--- src/rtl/apb_master_ctrl.sv ---
// apb_master_ctrl
//
// APB4 initiator. It takes single-beat requests from a local valid/ready
// command port and runs each one as an APB SETUP + ACCESS transfer. Only one
// transfer is in flight at a time. Every completed transfer returns a
// one-cycle response pulse carrying the read data and error status.
//
// Optional feature (compile-time macro APB_TIMEOUT_EN):
//   When it is defined, a transfer is aborted after TIMEOUT_CYCLES consecutive
//   wait states. The abort returns a response with rsp_err=1 and rsp_timeout=1.
//   When it is undefined, no counter is built, ACCESS waits indefinitely, and
//   rsp_timeout is tied to 0.
//
// Parameters:
//   ADDR_W          address width (cmd_addr / paddr)
//   DATA_W          data width; the strobe buses are DATA_W/8 bits
//   TIMEOUT_CYCLES  wait states allowed before an abort (APB_TIMEOUT_EN only)
//
// Ports:
//   clk, rst_n                 clock, asynchronous active-low reset
//   cmd_valid / cmd_ready      command handshake (ready only while idle)
//   cmd_write, cmd_addr,
//   cmd_wdata, cmd_strb        command payload, captured on accept
//   rsp_valid                  one-cycle completion pulse
//   rsp_rdata, rsp_err,
//   rsp_timeout                response payload, held until the next response
//   psel, penable, pwrite,
//   paddr, pwdata, pstrb       APB request signals (all registered)
//   prdata, pready, pslverr    APB completer response
module apb_master_ctrl #(
  parameter int ADDR_W         = 12,
  parameter int DATA_W         = 32,
  parameter int TIMEOUT_CYCLES = 16
) (
  input  logic                clk,
  input  logic                rst_n,
  input  logic                cmd_valid,
  output logic                cmd_ready,
  input  logic                cmd_write,
  input  logic [ADDR_W-1:0]   cmd_addr,
  input  logic [DATA_W-1:0]   cmd_wdata,
  input  logic [DATA_W/8-1:0] cmd_strb,
  output logic                rsp_valid,
  output logic [DATA_W-1:0]   rsp_rdata,
  output logic                rsp_err,
  output logic                rsp_timeout,
  output logic                psel,
  output logic                penable,
  output logic                pwrite,
  output logic [ADDR_W-1:0]   paddr,
  output logic [DATA_W-1:0]   pwdata,
  output logic [DATA_W/8-1:0] pstrb,
  input  logic [DATA_W-1:0]   prdata,
  input  logic                pready,
  input  logic                pslverr
);

  localparam int STRB_W = DATA_W / 8;

  // Reject a zero timeout at elaboration. A zero value has no meaningful
  // abort point.
  if (TIMEOUT_CYCLES < 1) begin : g_bad_timeout
    $error("apb_master_ctrl: TIMEOUT_CYCLES must be at least 1");
  end

  typedef enum logic [1:0] {
    IDLE   = 2'd0,
    SETUP  = 2'd1,
    ACCESS = 2'd2
  } state_t;

  state_t state_q;
  state_t state_d;

  logic accept;
  logic done_ok;
  logic done_to;
  logic tmo_hit;

  assign accept = (state_q == IDLE) && cmd_valid;

  // Next-state decode
  always_comb begin
    state_d = state_q;
    done_ok = 1'b0;
    done_to = 1'b0;
    case (state_q)
      IDLE: begin
        if (cmd_valid) state_d = SETUP;
      end
      SETUP: begin
        state_d = ACCESS;
      end
      ACCESS: begin
        // Completion wins over the timeout when both land on the same cycle.
        if (pready) begin
          done_ok = 1'b1;
          state_d = IDLE;
        end else if (tmo_hit) begin
          done_to = 1'b1;
          state_d = IDLE;
        end
      end
      default: begin
        state_d = IDLE;
      end
    endcase
  end

  // State register and APB/command control outputs. The outputs are
  // registered from the next state, so each one lines up with the state it
  // describes.
  always_ff @(posedge clk or negedge rst_n) begin
    if (!rst_n) begin
      state_q   <= IDLE;
      cmd_ready <= 1'b1;
      psel      <= 1'b0;
      penable   <= 1'b0;
    end else begin
      state_q   <= state_d;
      cmd_ready <= (state_d == IDLE);
      psel      <= (state_d != IDLE);
      penable   <= (state_d == ACCESS);
    end
  end

  // Request capture. The payload is held from SETUP through the last ACCESS
  // cycle and then stays put while idle.
  always_ff @(posedge clk or negedge rst_n) begin
    if (!rst_n) begin
      pwrite <= 1'b0;
      paddr  <= '0;
      pwdata <= '0;
      pstrb  <= '0;
    end else if (accept) begin
      pwrite <= cmd_write;
      paddr  <= cmd_addr;
      pwdata <= cmd_wdata;
      pstrb  <= cmd_write ? cmd_strb : {STRB_W{1'b0}};
    end
  end

  // Response: a single pulse the cycle after the transfer ends. The data
  // and error status are held until the next response.
  always_ff @(posedge clk or negedge rst_n) begin
    if (!rst_n) begin
      rsp_valid <= 1'b0;
      rsp_rdata <= '0;
      rsp_err   <= 1'b0;
    end else begin
      rsp_valid <= done_ok | done_to;
      if (done_ok) begin
        rsp_err   <= pslverr;
        rsp_rdata <= (!pwrite && !pslverr) ? prdata : {DATA_W{1'b0}};
      end else if (done_to) begin
        rsp_err   <= 1'b1;
        rsp_rdata <= '0;
      end
    end
  end

`ifdef APB_TIMEOUT_EN
  localparam int CNT_W = $clog2(TIMEOUT_CYCLES + 1);

  logic [CNT_W-1:0] wait_cnt;

  // wait_cnt holds the number of wait states already taken in this ACCESS.
  // The abort fires on the wait state that would make the count reach
  // TIMEOUT_CYCLES.
  assign tmo_hit = !pready && (wait_cnt == CNT_W'(TIMEOUT_CYCLES - 1));

  always_ff @(posedge clk or negedge rst_n) begin
    if (!rst_n) begin
      wait_cnt <= '0;
    end else if (state_q == SETUP) begin
      wait_cnt <= '0;
    end else if ((state_q == ACCESS) && !pready) begin
      wait_cnt <= wait_cnt + 1'b1;
    end
  end

  always_ff @(posedge clk or negedge rst_n) begin
    if (!rst_n) begin
      rsp_timeout <= 1'b0;
    end else if (done_to) begin
      rsp_timeout <= 1'b1;
    end else if (done_ok) begin
      rsp_timeout <= 1'b0;
    end
  end
`else
  assign tmo_hit     = 1'b0;
  assign rsp_timeout = 1'b0;
`endif

endmodule

--- config.mk ---
export PLATFORM = asap7
export DESIGN_NAME = apb_master_ctrl
export DESIGN_NICKNAME = d
export VERILOG_FILES = /design/src/rtl/apb_master_ctrl.sv
export SDC_FILE = /design/constraint.sdc
export NUM_CORES = 1
export LEC_CHECK = 0
export ABC_CLOCK_PERIOD_IN_PS = 440
export BUFFER_PORTS_ARGS = -buffer_cell BUFx2_ASAP7_75t_R
export CORE_AREA = 2 2 17.1 17.3
export CORNER = BC
export DETAILED_ROUTE_END_ITERATION = 10
export DIE_AREA = 0 0 19.1 19.3
export GPL_ROUTABILITY_DRIVEN = 0
export PLACE_DENSITY = 0.52
export SYNTH_ARGS = -nofsm -noshare
export SYNTH_HDL_FRONTEND = slang
export SYNTH_SLANG_ARGS = --single-unit
--- constraint.sdc ---
# times in ps, capacitances in fF
create_clock -name clk -period 440 [get_ports clk]
set_input_delay 88 -clock clk [delete_from_list [all_inputs] [get_ports clk]]
set_output_delay 88 -clock clk [all_outputs]
set_load 1 [all_outputs]
After elaboration in Yosys (flattened, before gate mapping)
Index checks and enable logic that the tools add are counted.

Register bits after elaboration: 88. Bits of input ports: 86. Output and inout port bits: 87. Logic and storage cells: 30.

Equality and inequality tests: 3. Multiplexer cells: 9. Reductions and logical operators: 7.

Operators by type and width (count): two-way mux 32 bit (2); case mux 2 bit (3 select lines) (1); equality test 2 bit, second input constant (2); zero test 2 bit (2); two-way mux 2 bit (2); two-way mux 4 bit (1); two-way mux 1 bit (3); equality test 2 x 1 -> 1 bit, second input constant (1); logical AND 1 bit (2); zero test 1 bit (2); nonzero test 2 bit (1).

Logic depth before layout (Yosys ltp)
Gate-level depths: netlist (run 1).

Word-level depth: 4. Gate-level depth with buffers: 6. Mapped depth without buffers: 4.

Worst setup path after synthesis (run 1)
No wires, ideal clock.

Path kind: input port to flip-flop. From: in pready. To: reg rsp_rdata[28]. Library setup time: 15.3 ps. Data arrival time: 164.7 ps. Data required time: 424.7 ps. Setup slack: 260.1 ps. Stages on the path: 4. Path buffers: 1. Path through: NAND2x1 -> BUFx2 -> OR5x1 -> OAI21x1.

Word-level cells in the longest chain between the ends: 2.

RTL lines: start: declaration (RTL line 54) `input logic pready,`; two-way mux 1 bit (RTL line 96) `if (pready) begin`; two-way mux 1 bit (RTL line 87) `case (state_q)`; end signal: assignment (RTL line 154) `rsp_rdata <= (!pwrite && !pslverr) ? prdata : {DATA_W{1'b0}};`; end: declaration (RTL line 44) `output logic [DATA_W-1:0] rsp_rdata,`.

Every way passes these cells. A chain may end at the register's enable or synchronous reset.

Final worst setup path (run 1)
From: reg pwrite. To: out pwrite.

RTL lines: start: declaration (RTL line 49) `output logic pwrite,`; start signal: assignment (RTL line 136) `pwrite <= cmd_write;`.

No word-level cell between the ends.

==> flow_metrics.py, run 1 <==
metrics = {
    "run_status": {
        "status": "completed",
    },
    "detailed_routing": {
        "first_pass_iters": 4,
        "num_vias": 4407,
        "drt_iter0_markers": 67,
        "routed_wl_mm": 1.56,
        "avgRoutedWirePerCell_um": 2.03,
        "viasPerCell": 5.72,
        "final_antenna_net_count": 0,
        "drc": 0,
    },
    "yosys": {
        "ys_seq_area_frac": 0.568,
        "synth_warnings": 1,
        "syn_area_um2": 58.0,
        "post_synth.cell_area_avg_um2": 0.142,
        "synth-seq-cells": 87,
        "syn_inst": 409,
        "synth.distinct_cells": 21,
    },
    "hold_path": {
        "holdCritStartpoint": "rsp_rdata[5]$_DFFE_PN0P_",
        "hold_class": "reg -> reg",
        "min_to": "rsp_rdata[5]$_DFFE_PN0P_",
        "whs_path_depth": 1,
    },
    "die": {
        "fp.dieH_um": 19.3,
        "ios": 173,
        "die_w_um": 19.1,
        "core_area_um2": 227,
        "start_util": 0.256,
        "dieArea_um2": 369,
        "num_rows": 56,
    },
    "sta": {
        "fin_worst_skew_ps": 3.04,
        "max_freq_ghz": 3.45,
        "setup_viol": 0,
        "hold_viol_final": 0,
        "worstMarginPinSlew_ps": 204,
        "rsz0062_at_grt": "false",
        "maxSlewHeadroom": 0.362,
        "drv_slew": 0,
        "layout_setup_ws_ps": 150,
        "period_share": 0.659,
        "fin_crit_ps": 290,
        "final.setup.tns_ps": 0,
    },
    "placement": {
        "portBuffers": 171,
        "hpwl_mm": 1.19,
        "dpl_worst_slack_ps": 197,
    },
    "grt": {
        "grt_pass1_wl_mm": 2.37,
        "grt_overflow": 0,
        "grt_usage": 0.0504,
        "grt_max_degree": 52,
        "grt_pass1_vias": 4239,
    },
    "cells_and_area": {
        "syn_to_final_growth_pct": 32.7,
        "final_nets": 739,
        "multi_input_area_um2": 17.2,
        "register_area_um2": 33.0,
        "drive_above_1_share": 0.366,
        "diodes": 0,
        "final_cell_mix": "BUFx2 (172), INVx1 (118), DFFASRHQNx1 (87), TIEHIx1 (87), AO21x1 (48)",
        "n_fill_cell": 1166,
        "final_common_cell": "BUFx2",
    },
    "setup_path": {
        "critPathKind": "reg -> out",
        "rrSetupSlack_ps": 210,
        "slowest_delay_ps": 69,
        "crit_path_end_kind": "output port",
        "timing.rr.end": "pwdata[26]$_DFFE_PN0P_",
        "slowest_stage": "INVx1",
        "r2r_start": "penable$_DFF_PN0_",
        "arrival_ps": 202,
        "reg2reg_depth": 5,
        "path_max_fanout": 34,
        "crit_chain": "INVx1 > BUFx2",
        "critPathLaunchType": "register",
        "required_ps": 352,
    },
    "cts": {
        "cts_sinks": 87,
        "clkSlewWorstSetupHoldPaths_ps": 21,
        "htree_levels": 3,
        "cts_resized": 0,
        "cts_buffers": 9,
        "insertion_delay_ps": 48,
        "postCtsHoldBufs": 0,
        "root_buffer": "BUFx4",
        "cts_post_setup_buffers_inserted": 0,
        "clockBufferDepth": 2,
        "tritoncts": "built",
    },
    "power": {
        "powerDensity_nw_per_um2": 16400,
        "ir_worst_vdd_mv": 3.42,
        "power.leakage_nw": 32.3,
    },
    "run": {
        "maxCapViolCount": 0,
    },
}
## cell families (layout without fill, tap and decap cells)
| family | count (synthesis) | after routing | share of synthesized area |
|---|---|---|---|
| other | 2 | 88 | 0.00151 |
| buffers and inverters | 148 | 311 | 0.133 |
| DFF | 87 | 87 | 0.568 |
| AOI/OAI and AO/OA | 82 | 82 | 0.140 |
| and+or+nand+nor | 90 | 90 | 0.157 |
## through the flow
step / instance area (µm²) / std cells / hold slack, ps / total power [mW] / utilization
finish: 77.0 / 770 / 38.0 / 1.26 / 0.339
global route: 77.0 / 770 / 39.6 / 1.32 / 0.339
detailed placement: 75.5 / 754 / 38.5 / 1.11 / 0.333
floorplan: 61.8 / 495 / 36.9 / 0.906 / -
CTS: 77.0 / 770 / 38.5 / 1.28 / 0.339
global placement: 75.5 / 754 / 37.8 / 1.11 / 0.333
## power breakdown
part	switching [mW]	total, mW	internal, mW
registers	0.0644	0.530	0.465
logic	0.293	0.559	0.266
clock network	0.111	0.172	0.0611
## routing by layer
| metal | track usage | share of wire | routed length [µm] |
|---|---|---|---|
| M2 | 0.110 | 0.40 | 625 |
| M3 | 0.0853 | 0.40 | 628 |
| M4 | 0.0313 | 0.12 | 189 |
| M5 | 0.0249 | 0.076 | 119 |
| M6 | 0 | 0 | 0 |
| M7 | 0 | 0 | 0 |
## critical path: cells and delay by family (launching register included)
family / cells / cell delay (ps)
buf+inv: 2 / 101
flops: 1 / 41
## synth_stat cells
master / n / share of area
BUFx4f: 5 / 0.010
BUFx6f: 2 / 0.0050
AO21x1: 48 / 0.072
INVx3: 1 / 0.0013
OA21x2: 2 / 0.0035
INVx1: 118 / 0.089
BUFx2: 18 / 0.023
TIEHIx1: 1 / 0.00075
NAND2x1: 3 / 0.0045
OR5x1: 32 / 0.064
NAND3x2: 1 / 0.0050
OR3x1: 2 / 0.0030
DFFASRHQNx1: 87 / 0.57
OAI21x1: 32 / 0.064
INVx2: 1 / 0.0010
TIELOx1: 1 / 0.00075
BUFx3: 3 / 0.0045
NAND3x1: 1 / 0.0028
AND3x1: 6 / 0.0090
OR2x2: 1 / 0.0015
AND2x2: 44 / 0.066
## flip-flops by register name, summed over array words and instances (netlist names)
name / count
pwdata: 32
psel: 1
rsp_valid: 1
rsp_rdata: 32
rsp_err: 1
state_q: 1
cmd_ready: 1
pstrb: 4
paddr: 12
penable: 1
pwrite: 1
## layout make-up
type                            instances  share of cell area
Tie cell                               88              0.0500
Multi-Input combinational cell        172               0.224
Inverter                              120              0.0687
Sequential cell                        87               0.428
Timing Repair Buffer                  175               0.167
Clock inverter                          6             0.00700
Clock buffer                           10              0.0129
Tap cell                              112              0.0424
## worst max-delay path by stage
| stage | cells past startpoint | to | start | slack, ps |
|---|---|---|---|---|
| finish | 2 | pwrite | pwrite$_DFFE_PN0P_ | 150 |
| global route | 2 | pwrite | pwrite$_DFFE_PN0P_ | 135 |
| CTS | 2 | pwrite | pwrite$_DFFE_PN0P_ | 152 |
| detailed placement | 3 | rsp_valid$_DFF_PN0_ | pready | 197 |
| global placement | 3 | rsp_valid$_DFF_PN0_ | pready | 197 |
| floorplan | 4 | rsp_rdata[28]$_DFFE_PN0P_ | pready | 260 |
No activity file was read; power rests on OpenSTA's default activity.
==> run 2: changes to the inputs <==
ABC_AREA = 1   (was default)
ABC_CLOCK_PERIOD_IN_PS = 284   (was 440)
CORE_AREA = 2 2 18.1 18.3   (was 2 2 17.1 17.3)
DIE_AREA = 0 0 20.1 20.3   (was 0 0 19.1 19.3)
PLACE_DENSITY = 0.51   (was 0.52)
clock period = 284 ps   (was 440 ps; I/O delays follow)
==> flow_metrics.py, run 2 <==
metrics = {
    "sta": {
        "fin_crit_ps": 209,
        "final.setup.tns_ps": 0,
        "fin_worst_skew_ps": 3.75,
        "max_freq_ghz": 4.79,
        "period_share": 0.736,
        "drv_slew": 0,
        "setup_viol": 0,
        "maxSlewHeadroom": 0.559,
        "hold_viol_final": 0,
        "rsz0062_at_grt": "false",
        "worstMarginPinSlew_ps": 141,
    },
    "yosys": {
        "yosysTopAreaCellShare": 0.501,
        "synth-seq-cells": 87,
        "syn_area_um2": 65.8,
        "synth_top_cell_by_area": "DFFASRHQNx1",
        "synth_most_common_cell": "OAI21x1",
        "async_flop_share": 1.00,
        "post_synth.cell_area_avg_um2": 0.141,
        "synth_commonest_cells": "OAI21x1 (165), INVx1 (133), DFFASRHQNx1 (87)",
        "synth.distinct_cells": 18,
        "ys_seq_area_frac": 0.501,
        "synth_warnings": 1,
        "syn_inst": 465,
        "synth_area_leaders": "DFFASRHQNx1 (50%), OAI21x1 (29%), INVx1 (8.8%)",
        "ys.flop_type": "DFFASRHQNx1",
    },
    "cts": {
        "tritoncts": "built",
        "cts_sinks": 87,
        "cts_buffers": 9,
        "insertion_delay_ps": 49,
        "postCtsHoldBufs": 0,
        "htree_levels": 3,
        "cts_resized": 0,
        "root_buffer": "BUFx4",
        "clkSlewWorstSetupHoldPaths_ps": 21,
        "cts_post_setup_buffers_inserted": 0,
        "clockBufferDepth": 2,
    },
    "detailed_routing": {
        "final_antenna_net_count": 0,
        "routed_wl_mm": 1.74,
        "avgRoutedWirePerCell_um": 2.07,
        "drc": 0,
        "viasPerCell": 5.62,
        "drt_iter0_markers": 98,
        "num_vias": 4735,
        "first_pass_iters": 2,
    },
    "setup_path": {
        "rrSetupSlack_ps": 84,
        "path_max_fanout": 4,
        "critPathKind": "reg -> out",
        "path_depth": 2,
        "critPathTopFamily": "flip-flops",
        "crit_chain": "INVx4 > BUFx2",
        "critPathBufInv": 2,
        "crit_path_end_kind": "output port",
        "r2r_start": "state_q[0]$_DFF_PN0_",
        "reg2reg_depth": 4,
        "required_ps": 227,
        "timing.rr.end": "pstrb[2]$_DFFE_PN0P_",
        "slowest_delay_ps": 68,
        "arrival_ps": 152,
        "critPathLaunchType": "register",
        "worstSetupStartpoint": "penable$_DFF_PN0_",
        "slowest_stage": "DFFASRHQNx1",
    },
    "die": {
        "num_rows": 59,
        "start_util": 0.257,
        "dieArea_um2": 408,
        "fp.dieH_um": 20.3,
        "core_area_um2": 255,
        "ios": 173,
        "die_w_um": 20.1,
    },
    "cells_and_area": {
        "diodes": 0,
        "final_cell_mix": "BUFx2 (171), OAI21x1 (165), INVx1 (132)",
        "final_common_cell": "BUFx2",
        "n_fill_cell": 1318,
        "final_nets": 805,
        "syn_to_final_growth_pct": 31.3,
        "top_regs": "pwdata: 32 flops, rsp_rdata: 32 flops, paddr: 12 flops",
        "postLayoutCoreUtil": 0.338,
        "drive_above_1_share": 0.293,
    },
    "placement": {
        "portBuffers": 171,
        "hpwl_mm": 1.35,
    },
    "grt": {
        "grt_max_degree": 34,
        "grt_pass1_wl_mm": 2.66,
        "grt_overflow": 0,
        "m4_usage": 0.0342,
        "grt_usage": 0.0518,
        "m3_usage": 0.0839,
        "m2_usage": 0.117,
        "grt_pass1_vias": 4381,
        "grt-busiest-layer": "M2",
    },
    "run": {
        "maxCapViolCount": 0,
    },
    "run_status": {
        "status": "completed",
    },
    "power": {
        "ir_worst_vdd_mv": 7.20,
        "powerDensity_nw_per_um2": 28300,
        "power.leakage_nw": 35.7,
    },
    "hold_path": {
        "hold_class": "in -> async",
    },
}
[run 2: cell types whose count changed after synthesis, moves of 5 or more]
cell	change
AND2x2	-44
AND3x1	-6
AO21x1	-48
BUFx2	-8
BUFx3	+7
BUFx4f	-5
BUFx6f	+7
INVx1	+15
NAND2x1	+35
OAI21x1	+133
OR5x1	-32
[run 2: layer usage]
| layer | wire length [µm] | vias up |
|---|---|---|
| M2 | 692 | 2552 |
| M6 | 0 | 0 |
| M4 | 235 | 96 |
| M1 | - | 1816 |
| M3 | 696 | 271 |
| M5 | 116 | 0 |
| M7 | 0 | - |
[run 2: cells by family after synthesis]
| group | Yosys count | share of synthesized area |
|---|---|---|
| DFF | 87 | 0.501 |
| and+or+nand+nor | 44 | 0.0654 |
| AOI/OAI and AO/OA | 166 | 0.294 |
| buffers and inverters | 166 | 0.137 |
| other | 2 | 0.00133 |
[run 2: how the worst max path moves through the flow]
stage / to
finish: penable
global route: penable
CTS: penable
detailed placement: pwdata[14]$_DFFE_PN0P_
global placement: pwdata[14]$_DFFE_PN0P_
floorplan: pwdata[18]$_DFFE_PN0P_
[run 2: layout make-up]
class | count | area, µm² | share of cell area
clock buffers | 13 | 1.79 | 0.0208
tie cells | 88 | 3.85 | 0.0446
well taps | 118 | 3.44 | 0.0398
inverters | 136 | 6.04 | 0.0699
repair buffers | 187 | 14.2 | 0.165
flip-flops and latches | 87 | 33.0 | 0.382
multi-input cells | 210 | 23.8 | 0.276
clock inverters | 3 | 0.248 | 0.00287
[run 2: power by group]
group | leakage (nW) | internal (mW) | switching [mW]
Combinational | 24.4 | 0.469 | 0.792
Clock | 1.70 | 0.169 | 0.170
Sequential | 9.65 | 0.767 | 0.0799
[run 2: through the flow]
| stage | cell area, µm² | hold slack (ps) | setup WS [ps] | instances | total power [mW] |
|---|---|---|---|---|---|
| 3_3_place_gp | 84.3 | 44.2 | 87.3 | 826 | 2.15 |
| 5_1_grt | 86.4 | 8.84 | 67.8 | 842 | 2.57 |
| 4_1_cts | 86.4 | 11.8 | 73.2 | 842 | 2.49 |
| 3_5_place_dp | 84.3 | 44.4 | 85.0 | 826 | 2.15 |
| 6_report | 86.4 | 13.0 | 75.1 | 842 | 2.45 |
| 2_1_floorplan | 69.5 | 31.0 | 150 | 551 | 1.78 |
==> run 3: changes to the inputs <==
ABC_CLOCK_PERIOD_IN_PS = 180   (was 284)
PLACE_DENSITY = 0.53   (was 0.51)
clock period = 180 ps   (was 284 ps; I/O delays follow)
==> flow_metrics.py, run 3 (same netlist as run 2, synthesis figures left out) <==
metrics = {
    "grt": {
        "grt_max_degree": 51,
        "grt_usage": 0.0530,
        "grt_pass1_vias": 4836,
        "grt_overflow": 0,
        "grt_pass1_wl_mm": 2.77,
    },
    "cells_and_area": {
        "final_nets": 892,
        "fin_cells": 928,
        "final_cell_mix": "BUFx2 (254), OAI21x1 (165), INVx1 (132)",
        "diodes": 0,
        "syn_to_final_growth_pct": 40.9,
        "top_regs": "pwdata: 32 flops, rsp_rdata: 32 flops, paddr: 12 flops",
        "final_common_cell": "BUFx2",
        "drive_above_1_share": 0.368,
    },
    "hold_path": {
        "hold_class": "in -> reg",
    },
    "cts": {
        "insertion_delay_ps": 48,
        "cts_sinks": 87,
        "htree_levels": 3,
        "tritoncts": "built",
        "clockBufferDepth": 2,
        "cts_buffers": 9,
        "root_buffer": "BUFx4",
        "clkSlewWorstSetupHoldPaths_ps": 20,
    },
    "power": {
        "power.total_mw": 3.87,
        "power.leakage_nw": 39.7,
        "ir_worst_vdd_mv": 8.28,
        "powerDensity_nw_per_um2": 41800,
    },
    "sta": {
        "fin_worst_skew_ps": 2.90,
        "drv_slew": 0,
        "final.setup.tns_ps": 0,
        "max_freq_ghz": 5.77,
        "holdWs_ps": 5.49,
        "rsz0062_at_grt": "false",
        "fin_crit_ps": 173,
        "maxSlewHeadroom": 0.660,
        "worstMarginPinSlew_ps": 109,
        "hold_viol_final": 0,
        "setup_viol": 0,
        "period_share": 0.963,
    },
    "placement": {
        "placed_cells": 829,
        "portBuffers": 171,
        "hpwl_mm": 1.33,
    },
    "die": {
        "num_rows": 59,
        "ios": 173,
        "die_w_um": 20.1,
        "start_util": 0.257,
        "dieArea_um2": 408,
        "core_area_um2": 255,
        "fp.dieH_um": 20.3,
    },
    "setup_path": {
        "critPathBufInv": 3,
        "slowest_delay_ps": 45,
        "critPathLaunchType": "register",
        "critPathKind": "reg -> out",
        "critPathTopFamily": "flip-flops",
        "path_max_fanout": 3,
        "required_ps": 144,
        "crit_path_end_kind": "output port",
        "crit_chain": "BUFx3 > INVx4 > BUFx2",
        "arrival_ps": 137,
        "slowest_stage": "DFFASRHQNx1",
    },
    "detailed_routing": {
        "first_pass_iters": 4,
        "routed_wl_mm": 1.77,
        "num_vias": 5099,
        "drc": 0,
        "final_antenna_net_count": 0,
        "viasPerCell": 5.49,
        "avgRoutedWirePerCell_um": 1.90,
        "drt_iter0_markers": 75,
    },
    "run": {
        "maxCapViolCount": 0,
    },
    "run_status": {
        "status": "completed",
    },
}
## run 3: changes by cell type in the layout (fill, tap and decap cells not counted), sizes merged
cell / change
BUF: +87
INV: -1
## run 3: what timing repair did
item	4_1_cts	5_1_grt
gates resized for setup	0	0
endpoints found under the hold margin	80	10
setup endpoints to repair	1	0
hold buffers	80	2
setup buffers	2	0
## run 3: layout make-up
class | count | area [µm²]
clock buffer | 13 | 1.57
clock inverter | 2 | 0.160
fill | 1281 | 163
inverter | 136 | 6.04
multi-input combinational | 210 | 23.8
sequential | 87 | 33.0
tap | 118 | 3.44
tie | 88 | 3.85
timing repair buffer | 274 | 20.8
## run 3: path summary, 6_finish.rpt
check,start,endpoint,slack [ps],depth (start not counted)
max,penable$_DFF_PN0_,penable,7,3
min,cmd_write,pwrite$_DFFE_PN0P_,5,3
max reg2reg,state_q[0]$_DFF_PN0_,pwdata[14]$_DFFE_PN0P_,13,4
min reg2reg,pwdata[29]$_DFFE_PN0P_,pwdata[29]$_DFFE_PN0P_,44,3
max in group asynchronous,rst_n,cmd_ready$_DFF_PN1_,122,3
min in group asynchronous,rst_n,pwdata[22]$_DFFE_PN0P_,9,3
## run 3: power by group
part	total, mW	leakage, nW	internal (mW)	switching, mW
Combinational	2.08	28.7	0.798	1.29
Sequential	1.32	9.65	1.21	0.109
Clock	0.471	1.38	0.220	0.251
## run 3: metal layers
| metal | track usage | wire length (µm) |
|---|---|---|
| M5 | 0.0165 | 84 |
| M7 | 0 | 0 |
| M6 | 0 | 0 |
| M3 | 0.0913 | 735 |
| M2 | 0.122 | 727 |
| M4 | 0.0327 | 219 |
## run 3: worst reg2reg max path: cells and delay by family (launching register included)
| kind | cells | stage delay (ps) |
|---|---|---|
| compound gates | 2 | 46 |
| buf+inv | 1 | 24 |
| flops | 1 | 63 |
| simple gates | 1 | 22 |
## run 3: per-stage QoR
step	area [µm²]	util	setup slack, ps
floorplan	69.5	-	46.1
global placement	84.8	0.332	22.3
detailed placement	84.8	0.332	21.5
CTS	92.5	0.362	3.92
global route	92.6	0.363	0.0184
finish	92.6	0.363	6.71
